==> src/rtl/alu_flag_unit.sv <==
// Status-flag generator for branch decisions: registers ALU result bundles through a
// two-stage valid/ready pipeline and produces zero/negative/carry/overflow plus a sticky overflow.
`timescale 1ns/1ps
module alu_flag_unit #(
  parameter int WIDTH = 32
) (
  input  logic                    clk,
  input  logic                    rst_n,
  input  logic                    in_valid,
  output logic                    in_ready,
  input  logic signed [WIDTH-1:0] op_a,
  input  logic signed [WIDTH-1:0] op_b,
  input  logic signed [WIDTH-1:0] alu_result,
  input  logic                    alu_carry,
  input  logic                    alu_sub,
  input  logic                    flags_clear,
  output logic                    out_valid,
  input  logic                    out_ready,
  output logic                    zero,
  output logic                    negative,
  output logic                    carry,
  output logic                    overflow,
  output logic                    sticky_ovf
);

  logic                    vld_p1, vld_p2;
  logic                    adv_p1, adv_p2;
  logic                    a_neg_p1, b_neg_p1, carry_p1, sub_p1;
  logic signed [WIDTH-1:0] result_p1;

  // Subtraction flips the operand-sign relationship that can produce a signed overflow.
  function automatic logic ovf_flag(input logic a_neg, input logic b_neg,
                                    input logic r_neg, input logic sub);
    return (sub ? (a_neg != b_neg) : (a_neg == b_neg)) & (r_neg != a_neg);
  endfunction

  assign adv_p2    = !vld_p2 || out_ready;
  assign adv_p1    = !vld_p1 || adv_p2;
  assign in_ready  = adv_p1;
  assign out_valid = vld_p2;

  always_ff @(posedge clk or negedge rst_n) begin
    if (!rst_n) begin
      vld_p1 <= 1'b0;
      vld_p2 <= 1'b0;
    end else begin
      if (adv_p1) vld_p1 <= in_valid;
      if (adv_p2) vld_p2 <= vld_p1;
    end
  end

  // Stage 1: capture operand signs and the ALU result on an input handshake
  always_ff @(posedge clk) begin
    if (in_valid && adv_p1) begin
      a_neg_p1  <= (op_a < 0);
      b_neg_p1  <= (op_b < 0);
      result_p1 <= alu_result;
      carry_p1  <= alu_carry;
      sub_p1    <= alu_sub;
    end
  end

  // Stage 2: derive and register the flags seen by the branch logic
  always_ff @(posedge clk or negedge rst_n) begin
    if (!rst_n) begin
      zero     <= 1'b0;
      negative <= 1'b0;
      carry    <= 1'b0;
      overflow <= 1'b0;
    end else if (vld_p1 && adv_p2) begin
      zero     <= (result_p1 == '0);
      negative <= result_p1[WIDTH-1];
      carry    <= carry_p1;
      overflow <= ovf_flag(a_neg_p1, b_neg_p1, result_p1[WIDTH-1], sub_p1);
    end
  end

  // A transfer carrying overflow takes priority over a simultaneous clear.
  always_ff @(posedge clk or negedge rst_n) begin
    if (!rst_n) begin
      sticky_ovf <= 1'b0;
    end else if (vld_p2 && out_ready && overflow) begin
      sticky_ovf <= 1'b1;
    end else if (flags_clear) begin
      sticky_ovf <= 1'b0;
    end
  end

endmodule

==> config.mk <==
export PLATFORM = asap7
export DESIGN_NAME = alu_flag_unit
export DESIGN_NICKNAME = d
export VERILOG_FILES = /design/src/rtl/alu_flag_unit.sv
export SDC_FILE = /design/constraint.sdc
export NUM_CORES = 1
export LEC_CHECK = 0
export BUFFER_PORTS_ARGS = -buffer_cell BUFx4_ASAP7_75t_R
export CORE_MARGIN = 1.2
export CORE_UTILIZATION = 30
export CORNER = BC
export DETAILED_ROUTE_END_ITERATION = 6
export PLACE_DENSITY_LB_ADDON = 0.1
export SYNTH_ARGS = -nofsm -noshare
export SYNTH_HDL_FRONTEND = slang
export SYNTH_SLANG_ARGS = --single-unit
export TNS_END_PERCENT = 10
==> constraint.sdc <==
# times in ps, capacitances in fF
create_clock -name clk -period 250 [get_ports clk]
set_input_delay 0 -clock clk [delete_from_list [all_inputs] [get_ports clk]]
set_output_delay 0 -clock clk [all_outputs]
set_load 2 [all_outputs]
==> results of run 1 <==
-- worst max-delay path, delay by kind of cell (launching register included) --
family	cells	cell delay, ps
simple gates	3	71
flops	1	56
buf+inv	1	33
compound gates	1	13
-- placed cells by master, fill, tap and decap left out --
master	netlist	final
BUFx12	0	2
INVx3	0	1
BUFx6f	3	1
DFFASRHQNx1	7	7
NAND2x1	4	4
OA211x2	1	1
AND5x1	5	5
BUFx4	0	47
AND4x1	4	4
AND2x4	1	1
BUFx2	0	108
OR3x1	1	1
OR3x2	1	1
DFFHQNx1	36	36
AO21x1	3	3
INVx1	9	9
NOR2x1	38	38
XOR2x2	1	1
AO32x1	1	1
OA21x2	2	2
OAI21x1	1	1
BUFx3	0	1
OR2x4	1	1
AOI21x1	1	1
TIEHIx1	1	7
AO21x2	34	34
-- stage by stage --
step	utilization (%)	power, mW	std cells	instance area (sq um)	hold slack (ps)
2_1_floorplan	-	0.445	166	25.3	-16.9
3_3_place_gp	37.7	0.474	273	30.5	3.54
3_5_place_dp	37.7	0.476	273	30.5	4.10
4_1_cts	46.5	0.669	366	37.6	0.363
5_1_grt	48.1	0.690	384	38.9	0.0171
6_report	48.1	0.669	384	38.9	1.50
-- timing repair --
action                                 in CTS  in global routing
hold buffers                               85                 18
resized for setup                           0                  0
setup endpoints to repair                   0                  0
setup buffers                               0                  0
endpoints found under the hold margin      47                 20
-- path summary, 6_finish.rpt --
check,startpoint,endpoint,slack [ps]
setup / recovery,out_valid$_DFFE_PN0P_,result_p1[3]$_DFFE_PP_,58
hold / removal,alu_result[30],result_p1[30]$_DFFE_PP_,1
setup reg to reg,out_valid$_DFFE_PN0P_,result_p1[3]$_DFFE_PP_,58
hold reg to reg,overflow$_DFFE_PN0P_,overflow$_DFFE_PN0P_,41
max in group asynchronous,rst_n,zero$_DFFE_PN0P_,221
min in group asynchronous,rst_n,negative$_DFFE_PN0P_,14
-- layer usage --
layer | global-route usage, % | wire (um) | vias to the layer above
M3 | 8.98 | 231 | 73
M1 | - | - | 839
M7 | 0 | 0 | -
M2 | 8.40 | 188 | 942
M4 | 1.64 | 24 | 32
M6 | 0 | 0 | 0
M5 | 2.73 | 34 | 0
-- cell usage after synthesis --
cell         number
XOR2x2            1
DFFASRHQNx1       7
OR2x4             1
NAND2x1           4
OR3x1             1
AO32x1            1
OR3x2             1
NOR2x1           38
TIEHIx1           1
OA21x2            2
OAI21x1           1
DFFHQNx1         36
AND2x4            1
OA211x2           1
AOI21x1           1
AO21x1            3
BUFx12f           5
BUFx6f            3
AND5x1            5
AO21x2           34
AND4x1            4
INVx1             9
-- layout make-up --
type / count / area (sq um) / area share [%]
clock buffers: 7 / 0.831 / 2.14
clock inverters: 1 / 0.0729 / 0.187
inverters: 9 / 0.394 / 1.01
multi-input cells: 99 / 9.68 / 24.9
flip-flops and latches: 43 / 13.2 / 33.8
well taps: 66 / 1.92 / 4.95
tie cells: 7 / 0.306 / 0.787
repair buffers: 152 / 12.5 / 32.2
-- cells by family (layout without fill, tap and decap cells) --
| logic type | after synthesis | count (layout) | share of synthesized area, % |
|---|---|---|---|
| other | 1 | 7 | 0.175 |
| AO/OA/AOI/OAI | 43 | 43 | 17.6 |
| buffers and inverters | 17 | 169 | 8.57 |
| AND/OR/NAND/NOR | 55 | 55 | 20.5 |
| flip-flops | 43 | 43 | 52.6 |
| XOR/XNOR | 1 | 1 | 0.641 |
-- power groups by stage --
stage | Sequential (mW) | Combinational, mW | Clock (mW)
2_1_floorplan | 0.335 | 0.110 | 0
3_3_place_gp | 0.337 | 0.137 | 0
3_5_place_dp | 0.338 | 0.138 | 0
4_1_cts | 0.329 | 0.167 | 0.172
5_1_grt | 0.332 | 0.181 | 0.178
6_report | 0.329 | 0.172 | 0.168
==> summary.txt, run 1 <==
Number of rows in the core area - 33
Die area - 133 sq um
Share of total power in sequential cells - 49.2%
Post-DRT Antenna Nets - 0
Internal Dissipation - 0.497 mW
Top area cells in the synthesized netlist - DFFHQNx1 (42%), AO21x2 (14%), NOR2x1 (13%)
Worst Max-Slew Pin Slew - 71.2 ps
Global-route wire length before repair - 779 um
Area of the mapped netlist - 25.0 sq um
Quantity of I/O buffers inserted on ports - 47
Hold/Removal Path Class - primary input to flip-flop
Starting DRT DRC Count - 19
Sw power - 0.172 mW
Net switching fraction of the power - 25.7%
TritonCTS clock tree - built
Slowest stage cell, crit path - DFFASRHQNx1
Final worst setup slack - 58.4 ps
Maximum number of pins on one net before global-route repair - 33
Sort of element at the end of the critical path - flip-flop
Growth of design area from synthesis to finish - 55.5%
Avg WL per Cell - 1.24 um
Insertion delay of the later-clocked pin in the worst-skew pair - 41 ps
Post-route clock period utilization - 76.7%
PwrDens - 17200 nW/um^2
Final worst clock skew - 3.85 ps
Required time at the worst-slack endpoint - 282 ps
Global placer's final weighted congestion - 0.549
Yosys warnings - 1
Clock Tree Root - BUFx2
Hold-critical path depth - 4
Worst rel slew slack - 77.8%
Share of cells above drive strength 1 - 63.2%
Maximum vdd ir drop - 0.00377 V
Vertical die dimension - 11.5 um
Proportion of netlist area held by the largest area contributor - 42.0%
Post-layout nets - 420
Cell type with the largest total area after synthesis - DFFHQNx1
Register containing the most flip-flops in the final layout - result_p1
Fraction of the yosys area taken by sequential cells - 52.6%
Time the final worst path needs with I/O delays and setup - 192 ps
Critical path class - flip-flop to flip-flop
Number of buffers added by the clock tree synthesis step - 5
Post-synthesis sequential element count - 43
Per-instance average area after synthesis - 0.156 sq um
Residual DRC count - 0
Sinks on the clock net - 43
Clock Pin Slew Worst Setup and Hold Paths - 28 ps
Count of mapped cells out of synthesis - 160
N_diodes - 0
Max Slew Vio Count - 0
Deepest level of the CTS H-tree - 2
Total negative slack for setup checks - 0 ps
Unrepaired setup endpoints after global routing - no
Average vias per placed instance - 4.91
Global-route usage over all layers - 4.44%
Worst-case clock buffer depth - 2
Number of hold violations in the final report - 0
Worst-case reg-to-reg path depth - 5
Outcome - finished, final reports clean
Die X - 11.5 um
Flip-flop count of the largest register after layout - 32
Crit path largest cell delay - 56 ps
Share of power burned in combinational logic - 25.8%
CP Max Fanout - 32
Ports placed on the boundary - 110
Via count of the first global-routing pass - 1923
Number of different library cells in the post-synthesis netlist - 22
Fmax - 5220 MHz
Detailed placement HPWL - 343 um
Number of detailed-route iterations in the first pass - 3
Setup WS pre-CTS - 53.7 ps
CP Launch Type - flip-flop
Filler cells - 421
Core area - 80.8 sq um
Leakage power - 21.8 nW
Starting utilization of the core area - 31.0%
Portion of total power attributed to the clock network - 25.1%
Total gr overflow - 0
Final routed wirelength across all metal layers - 478 um
Worst Path Arrival - 224 ps
Critical Path, Cell by Cell - OR3x2 > AND2x4 > BUFx6f > NOR2x1 > AO21x2
Max-cap violation count - 0
Vias - 1886
Number of endpoints failing setup at the final stage - 0
No activity file was read; power rests on OpenSTA's default activity.
==> inputs of run 2 (changes only) <==
--- a/config.mk
+++ b/config.mk
@@ -5,6 +5,7 @@
 export SDC_FILE = /design/constraint.sdc
 export NUM_CORES = 1
 export LEC_CHECK = 0
+export ABC_AREA = 1
 export BUFFER_PORTS_ARGS = -buffer_cell BUFx4_ASAP7_75t_R
 export CORE_MARGIN = 1.2
 export CORE_UTILIZATION = 30
==> constraint.sdc (replaced) <==
# times in ps, capacitances in fF
create_clock -name clk -period 180 [get_ports clk]
set_input_delay 0 -clock clk [delete_from_list [all_inputs] [get_ports clk]]
set_output_delay 0 -clock clk [all_outputs]
set_load 2 [all_outputs]
==> run 2 against run 1 <==
  * Via count is 4.6% higher
  * Sequential cell count stayed put
  * Sequential power is 37% higher
  * Register-to-register slack worse by 47 ps
  * Hold slack worse by 0.24 ps
  * Final cell count is 4.9% higher
  * Area after synthesis is 2.7% higher
  * Critical path type unchanged
  * Critical endpoint is now result_p1[22]$_DFFE_PP_
==> summary.txt, run 2 <==
Insertion delay of the later-clocked pin in the worst-skew pair - 40 ps (about the same)
Filler cells - 454 (+7.8%)
Maximum number of pins on one net before global-route repair - 31 (-6.1%)
Async SR Flop Fraction - 16.3% (unchanged)
Sw power - 0.244 mW (+42%)
Worst reg2reg endpoint - result_p1[22]$_DFFE_PP_
Worst-case clock buffer depth - 2 (unchanged)
Number of endpoints failing setup at the final stage - 0 (unchanged)
Start of the worst register-to-register path - out_valid$_DFFE_PN0P_
Total negative slack for setup checks - 0 ps (unchanged)
Deepest level of the CTS H-tree - 2 (unchanged)
Worst Path Arrival - 201 ps (-22 ps)
Vias - 1972 (+4.6%)
Number of rows in the core area - 33 (unchanged)
Most frequent cells after synthesis - NAND2x1 (51), DFFHQNx1 (36), OA21x2 (36), INVx1 (10), NOR2x1 (9)
Avg WL per Cell - 1.16 um (-6.5%)
Source of the worst hold timing path - in_valid
Average vias per placed instance - 4.89 (-0.37%)
Time the final worst path needs with I/O delays and setup - 168 ps (-23.2 ps)
Outcome - finished, final reports clean
Post-DRT Antenna Nets - 0 (unchanged)
Clock Tree Root - BUFx2
Number of instances in the placed design - 294 (+7.7%)
Yosys warnings - 1 (unchanged)
Proportion of netlist area held by the largest area contributor - 40.8% (-1.1 points)
Leakage power - 23.2 nW (+6.5%)
Share of total power in sequential cells - 49.4% (+0.2 points)
Unrepaired setup endpoints after global routing - no
Starting utilization of the core area - 31.4% (+0.47 points)
CP Max Fanout - 13 (-59%)
Starting DRT DRC Count - 37 (+18)
Growth of design area from synthesis to finish - 57.0%
Top area cells in the synthesized netlist - DFFHQNx1 (41%), NAND2x1 (17%), OA21x2 (14%)
Global-route usage over all layers - 4.38% (-0.057 points)
Hold-critical path depth - 4 (unchanged)
Via count of the first global-routing pass - 2037 (+5.9%)
Vertical die dimension - 11.7 um (+1.1%)
Flip-flop count of the largest register after layout - 32 (unchanged)
Global placer's final weighted congestion - 0.500 (-8.9%)
Residual DRC count - 0 (unchanged)
Fmax - 5940 MHz (+14%)
Core area - 81.8 sq um (+1.2%)
Detailed placement HPWL - 324 um (-5.5%)
Endpoint, Worst Hold - result_p1[31]$_DFFE_PP_
Final routed wirelength across all metal layers - 469 um (-1.9%)
Post-layout nets - 439 (+4.5%)
Worst Max-Slew Pin Slew - 49.7 ps (-21.4 ps)
Register-to-register path setup slack - 12 ps (-47 ps)
TritonCTS clock tree - built
Critical path class - flip-flop to flip-flop
Ports placed on the boundary - 110 (unchanged)
Worst rel slew slack - 84.5% (+6.7 points)
Post-Layout Cell Count - 403 (+4.9%)
PwrDens - 22700 nW/um^2 (+32%)
Post-route clock period utilization - 93.6% (+17 points)
N_diodes - 0 (unchanged)
Post-synthesis sequential element count - 43 (unchanged)
Maximum vdd ir drop - 0.00492 V (+30%)
Final worst clock skew - 3.42 ps (-0.424 ps)
Register containing the most flip-flops in the final layout - result_p1
Worst-case reg-to-reg path depth - 7 (+2)
Number of hold violations in the final report - 0 (unchanged)
Portion of total power attributed to the clock network - 22.8% (-2.3 points)
Number of different library cells in the post-synthesis netlist - 20 (-9.1%)
Most common cell after layout, fill and taps aside - BUFx2
Crit path largest cell delay - 50 ps (-6 ps)
Fraction of the yosys area taken by sequential cells - 51.2% (-1.4 points)
Critical Path, Cell by Cell - NOR2x1 > NAND2x2 > NAND2x2 > BUFx3 > NAND2x1 > OA21x2 > BUFx2
Required time at the worst-slack endpoint - 213 ps (-69 ps)
Most frequently used cell type in the post-synthesis netlist - NAND2x1
Clock Pin Slew Worst Setup and Hold Paths - 28 ps (about the same)
Count of mapped cells out of synthesis - 179 (+12%)
Cell type with the largest total area after synthesis - DFFHQNx1
Net switching fraction of the power - 26.7% (+0.97 points)
Max-cap violation count - 0 (unchanged)
Highest-count cells in the layout ignoring fill and taps - BUFx2 (107), NAND2x1 (51), BUFx4 (48), OA21x2 (36), DFFHQNx1 (36)
Sort of element at the end of the critical path - flip-flop
Most used cell along the critical path - NAND2x2
Number of detailed-route iterations in the first pass - 2 (-1)
Sinks on the clock net - 43 (unchanged)
Hold/Removal Path Class - primary input to flip-flop
Overall power consumption - 0.916 mW (+37%)
Number of buffers added by the clock tree synthesis step - 5 (unchanged)
CP Launch Type - flip-flop
CTS-repair resized insts - 0 (unchanged)
Total gr overflow - 0 (unchanged)
Internal Dissipation - 0.671 mW (+35%)
Most instantiated flip-flop cell in the synthesis netlist - DFFHQNx1
Area of the mapped netlist - 25.7 sq um (+2.7%)
Per-instance average area after synthesis - 0.144 sq um (-8.2%)
Die area - 136 sq um (+2.2%)
Global-route wire length before repair - 784 um (+0.64%)
Die X - 11.7 um (+1.1%)
Max Slew Vio Count - 0 (unchanged)
Slowest stage cell, crit path - DFFASRHQNx1
Quantity of I/O buffers inserted on ports - 47 (unchanged)
Share of cells above drive strength 1 - 60.2% (-3.0 points)
Share of power burned in combinational logic - 27.8% (+2.0 points)
==> run 2: cell types whose count changed after synthesis, moves of 2 or more <==
| cell | change |
|---|---|
| AO21x2 | -34 |
| BUFx3 | +3 |
| AND4x1 | -2 |
| AO21x1 | +3 |
| NOR2x1 | -29 |
| NAND2x1 | +47 |
| OA21x2 | +34 |
| AND2x2 | +4 |
| AND5x1 | -5 |
| NAND2x2 | +2 |
| BUFx12f | -5 |
==> run 2: final cells by class <==
type / count / area, sq um / share of cell area (%)
inverters: 11 / 0.496 / 1.23
flip-flops and latches: 43 / 13.2 / 32.6
repair buffers: 151 / 12.5 / 31.1
multi-input cells: 117 / 11.2 / 27.7
clock buffers: 8 / 0.773 / 1.91
well taps: 66 / 1.92 / 4.77
tie cells: 7 / 0.306 / 0.759
==> run 2: metal layers <==
layer  track usage (%)  vias up  part of all wire, %  wire length [um]
M1                   -      878                    -                 -
M2                9.12      996                   41               194
M4                1.88       32                  6.0                28
M6                   0        0                    0                 0
M5                2.52        0                  7.7                36
M3                8.08       66                   45               209
M7                   0        -                    0                 0
==> run 2: per-stage QoR <==
stage                     area (sq um)  setup WS, ps  hold WS, ps  util [%]
after CTS                         39.3          12.0       0.0157      48.1
final                             40.4          11.5         1.25      49.3
after detailed placement          32.2          18.7         4.11      39.4
after floorplan                   26.0          24.7        -16.9         -
after global routing              40.4          6.84       0.0101      49.3
after global placement            32.2          19.0         4.13      39.4
==> run 2: how the worst max path moves through the flow <==
stage | depth (start not counted) | endpoint | startpoint
floorplan | 6 | a_neg_p1$_DFFE_PP_ | out_valid$_DFFE_PN0P_
global placement | 6 | result_p1[13]$_DFFE_PP_ | out_valid$_DFFE_PN0P_
detailed placement | 6 | result_p1[15]$_DFFE_PP_ | out_valid$_DFFE_PN0P_
CTS | 7 | result_p1[22]$_DFFE_PP_ | out_valid$_DFFE_PN0P_
global route | 7 | result_p1[22]$_DFFE_PP_ | out_valid$_DFFE_PN0P_
finish | 7 | result_p1[22]$_DFFE_PP_ | out_valid$_DFFE_PN0P_
==> run 2: logic make-up after synthesis <==
| kind of cell | Yosys count | share of synthesized area (%) |
|---|---|---|
| and+or+nand+nor | 70 | 24.7 |
| AOI/OAI and AO/OA | 46 | 18.2 |
| DFF | 43 | 51.2 |
| buffers and inverters | 18 | 5.22 |
| xor gates and xnor gates | 1 | 0.624 |
| other | 1 | 0.170 |
==> run 2: timing repair <==
action | CTS | global route
hold endpoints to repair | 46 | 14
hold buffers | 87 | 14
setup endpoints to repair | 0 | 0
setup buffers | 0 | 0
==> run 2: power by group through the flow <==
stage               registers (mW)  logic [mW]  clock network [mW]
floorplan                    0.462       0.151                   0
global placement             0.466       0.204                   0
detailed placement           0.465       0.205                   0
CTS                          0.453       0.249               0.214
global route                 0.457       0.267               0.223
finish                       0.452       0.254               0.209
==> run 2: worst max-delay path, delay by kind of cell, from the launching register on <==
family                 cells  cell delay (ps)
flip-flops                 1               50
AO/OA/AOI/OAI              1               16
AND/OR/NAND/NOR            4               56
buffers and inverters      2               36
==> inputs of run 3 (changes only) <==
--- a/config.mk
+++ b/config.mk
@@ -7,9 +7,10 @@
 export LEC_CHECK = 0
 export ABC_AREA = 1
 export BUFFER_PORTS_ARGS = -buffer_cell BUFx4_ASAP7_75t_R
-export CORE_MARGIN = 1.2
+export CORE_MARGIN = 3
 export CORE_UTILIZATION = 30
 export CORNER = BC
+export CTS_BUF_LIST = BUFx8_ASAP7_75t_R
 export DETAILED_ROUTE_END_ITERATION = 6
 export PLACE_DENSITY_LB_ADDON = 0.1
 export SYNTH_ARGS = -nofsm -noshare
==> run 3 against run 2 <==
  * Critical path depth shrank 1
  * Core utilization shrank 1.1 points
  * Register-to-register slack better by 9 ps
  * Die area is 71% higher
  * Sequential cell count unchanged
  * Sequential share of layout area is 0.73 points higher
  * Critical path type unchanged
  * Largest power group unchanged
  * Highest routed layer unchanged
==> summary.txt, run 3 (synthesized netlist as in run 2, its figures left out) <==
Outcome - finished, final reports clean
Starting utilization of the core area - 31.4% (unchanged)
Clock Pin Slew Worst Setup and Hold Paths - 12 ps (-16 ps)
Worst-case clock buffer depth - 2 (unchanged)
Endpoint, Worst Hold - out_valid$_DFFE_PN0P_
Maximum number of pins on one net before global-route repair - 32 (+3.2%)
Core occupancy in the finished layout - 48.3% (-1.1 points)
Post-DRT Antenna Nets - 0 (unchanged)
Detailed placement HPWL - 412 um (+27%)
Worst Max-Slew Pin Slew - 43.1 ps (-6.59 ps)
Sort of element at the end of the critical path - flip-flop
Avg WL per Cell - 1.42 um (+22%)
Worst Path Arrival - 189 ps (-13 ps)
Fmax - 6270 MHz (+5.7%)
Core area - 81.8 sq um (unchanged)
Post-route clock period utilization - 88.5% (-5.1 points)
Unrepaired setup endpoints after global routing - no
Hold-critical path depth - 4 (unchanged)
Worst path bufs/invs - 1 (-1)
Maximum vdd ir drop - 0.00661 V (+34%)
Number of hold violations in the final report - 0 (unchanged)
Area of the multi-input gates - 11.2 sq um (unchanged)
Max-cap violation count - 0 (unchanged)
Deepest level of the CTS H-tree - 2 (unchanged)
Required time at the worst-slack endpoint - 209 ps (-4 ps)
Sequential cell area in the final layout - 13.2 sq um (unchanged)
Flip-flop count of the largest register after layout - 32 (unchanged)
Register containing the most flip-flops in the final layout - result_p1
Global-route wire length before repair - 886 um (+13%)
Cell family contributing the most delay on the critical path - simple AND/OR/NAND/NOR gates
Quantity of I/O buffers inserted on ports - 47 (unchanged)
Time the final worst path needs with I/O delays and setup - 159 ps (-9.11 ps)
Leakage power - 22.9 nW (-1.4%)
Sinks on the clock net - 43 (unchanged)
Residual DRC count - 0 (unchanged)
Worst rel slew slack - 86.5% (+2.1 points)
Via count of the first global-routing pass - 1989 (-2.4%)
Vias - 1862 (-5.6%)
N_diodes - 0 (unchanged)
Share of cells above drive strength 1 - 57.5% (-2.7 points)
Number of setup buffers added after CTS - 0 (unchanged)
Max Slew Vio Count - 0 (unchanged)
Clock Tree Root - BUFx8
Most common cell after layout, fill and taps aside - BUFx2
Hold/Removal Path Class - primary input to flip-flop
Number of detailed-route iterations in the first pass - 2 (unchanged)
Critical path class - flip-flop to flip-flop
CP Launch Type - flip-flop
Starting DRT DRC Count - 58 (+57%)
Filler cells - 447 (-1.5%)
Average vias per placed instance - 4.85 (-0.91%)
Worst reg2reg endpoint - result_p1[24]$_DFFE_PP_
Highest-count cells in the layout ignoring fill and taps - BUFx2 (82), NAND2x1 (51), BUFx4 (47), OA21x2 (36), DFFHQNx1 (36)
Most used cell along the critical path - NAND2x2
Growth of design area from synthesis to finish - 53.5%
Die X - 15.3 um (+31%)
Total gr overflow - 0 (unchanged)
Worst-case reg-to-reg path depth - 6 (-1)
Register-to-register path setup slack - 21 ps (+9 ps)
Slowest stage cell, crit path - DFFASRHQNx1
Global-route usage over all layers - 3.02% (-1.4 points)
Post-layout nets - 420 (-4.3%)
Insertion delay of the later-clocked pin in the worst-skew pair - 36 ps (-3 ps)
Worst setup path startpoint - out_valid$_DFFE_PN0P_
Number of rows in the core area - 33 (unchanged)
Total negative slack for setup checks - 0 ps (unchanged)
Source of the worst hold timing path - out_ready
Ports placed on the boundary - 110 (unchanged)
Number of endpoints failing setup at the final stage - 0 (unchanged)
Final routed wirelength across all metal layers - 547 um (+17%)
Crit path largest cell delay - 47 ps (-4 ps)
Critical Path, Cell by Cell - NOR2x1 > NAND2x2 > NAND2x2 > BUFx6f > NAND2x1 > OA21x2
Start of the worst register-to-register path - out_valid$_DFFE_PN0P_
Die area - 233 sq um (+71%)
Final worst clock skew - 1.50 ps (-1.92 ps)
Number of buffers added by the clock tree synthesis step - 5 (unchanged)
TritonCTS clock tree - built
PwrDens - 25200 nW/um^2 (+11%)
CP Max Fanout - 31 (+18)
Global placer's final weighted congestion - 0.497 (-0.58%)
Vertical die dimension - 15.3 um (+31%)
[run 3: power breakdown]
part           leakage, nW  internal, mW  switching (mW)  total (mW)
clock                 1.08         0.177           0.119       0.296
sequential            6.05         0.419          0.0368       0.456
combinational         15.7         0.152          0.0918       0.244
total                 22.9         0.748           0.248       0.996
[run 3: routing by layer]
layer / vias up / global-route usage [%] / routed length [um]
M1: 840 / - / -
M2: 934 / 6.01 / 216
M3: 57 / 4.74 / 209
M4: 31 / 2.04 / 54
M5: 0 / 2.30 / 66
M6: 0 / 0 / 0
M7: - / 0 / 0
[run 3: worst register-to-register path: stages, from the launching register on]
cell and delay (ps):
DFFASRHQNx1 47, NOR2x1 18, NAND2x2 15, NAND2x2 11, BUFx6f 25, NAND2x1 20, OA21x2 17
[run 3: final cells by class]
class	instances	area share (%)
Sequential cell	43	33.3
Multi-Input combinational cell	117	28.3
Clock buffer	7	3.10
Inverter	11	1.26
Tap cell	66	4.88
Timing Repair Buffer	132	28.3
Tie cell	7	0.776
Clock inverter	1	0.111
[run 3: worst max path at each step]
stage | slack, ps | endpoint | cells after the start
global route | 14 | result_p1[5]$_DFFE_PP_ | 6
CTS | 23 | result_p1[4]$_DFFE_PP_ | 6
finish | 21 | result_p1[24]$_DFFE_PP_ | 6
detailed placement | 19 | result_p1[4]$_DFFE_PP_ | 6
global placement | 19 | result_p1[8]$_DFFE_PP_ | 6
floorplan | 25 | a_neg_p1$_DFFE_PP_ | 6
[run 3: per-stage QoR]
stage / hold slack, ps / worst slack (ps) / power [mW] / instance area (sq um) / cells
2_1_floorplan: -16.9 / 24.7 / 0.613 / 26.0 / 185
3_3_place_gp: 4.78 / 18.8 / 0.671 / 32.2 / 294
3_5_place_dp: 4.58 / 18.6 / 0.671 / 32.2 / 294
4_1_cts: 0.460 / 23.3 / 1.01 / 39.5 / 384
5_1_grt: 1.73 / 13.6 / 1.03 / 39.5 / 384
6_report: 1.39 / 20.6 / 0.996 / 39.5 / 384
[run 3: timing repair]
| item | in CTS | in global routing |
|---|---|---|
| endpoints found under the hold margin | 46 | 0 |
| resized for setup | 0 | 0 |
| hold buffers | 82 | 0 |
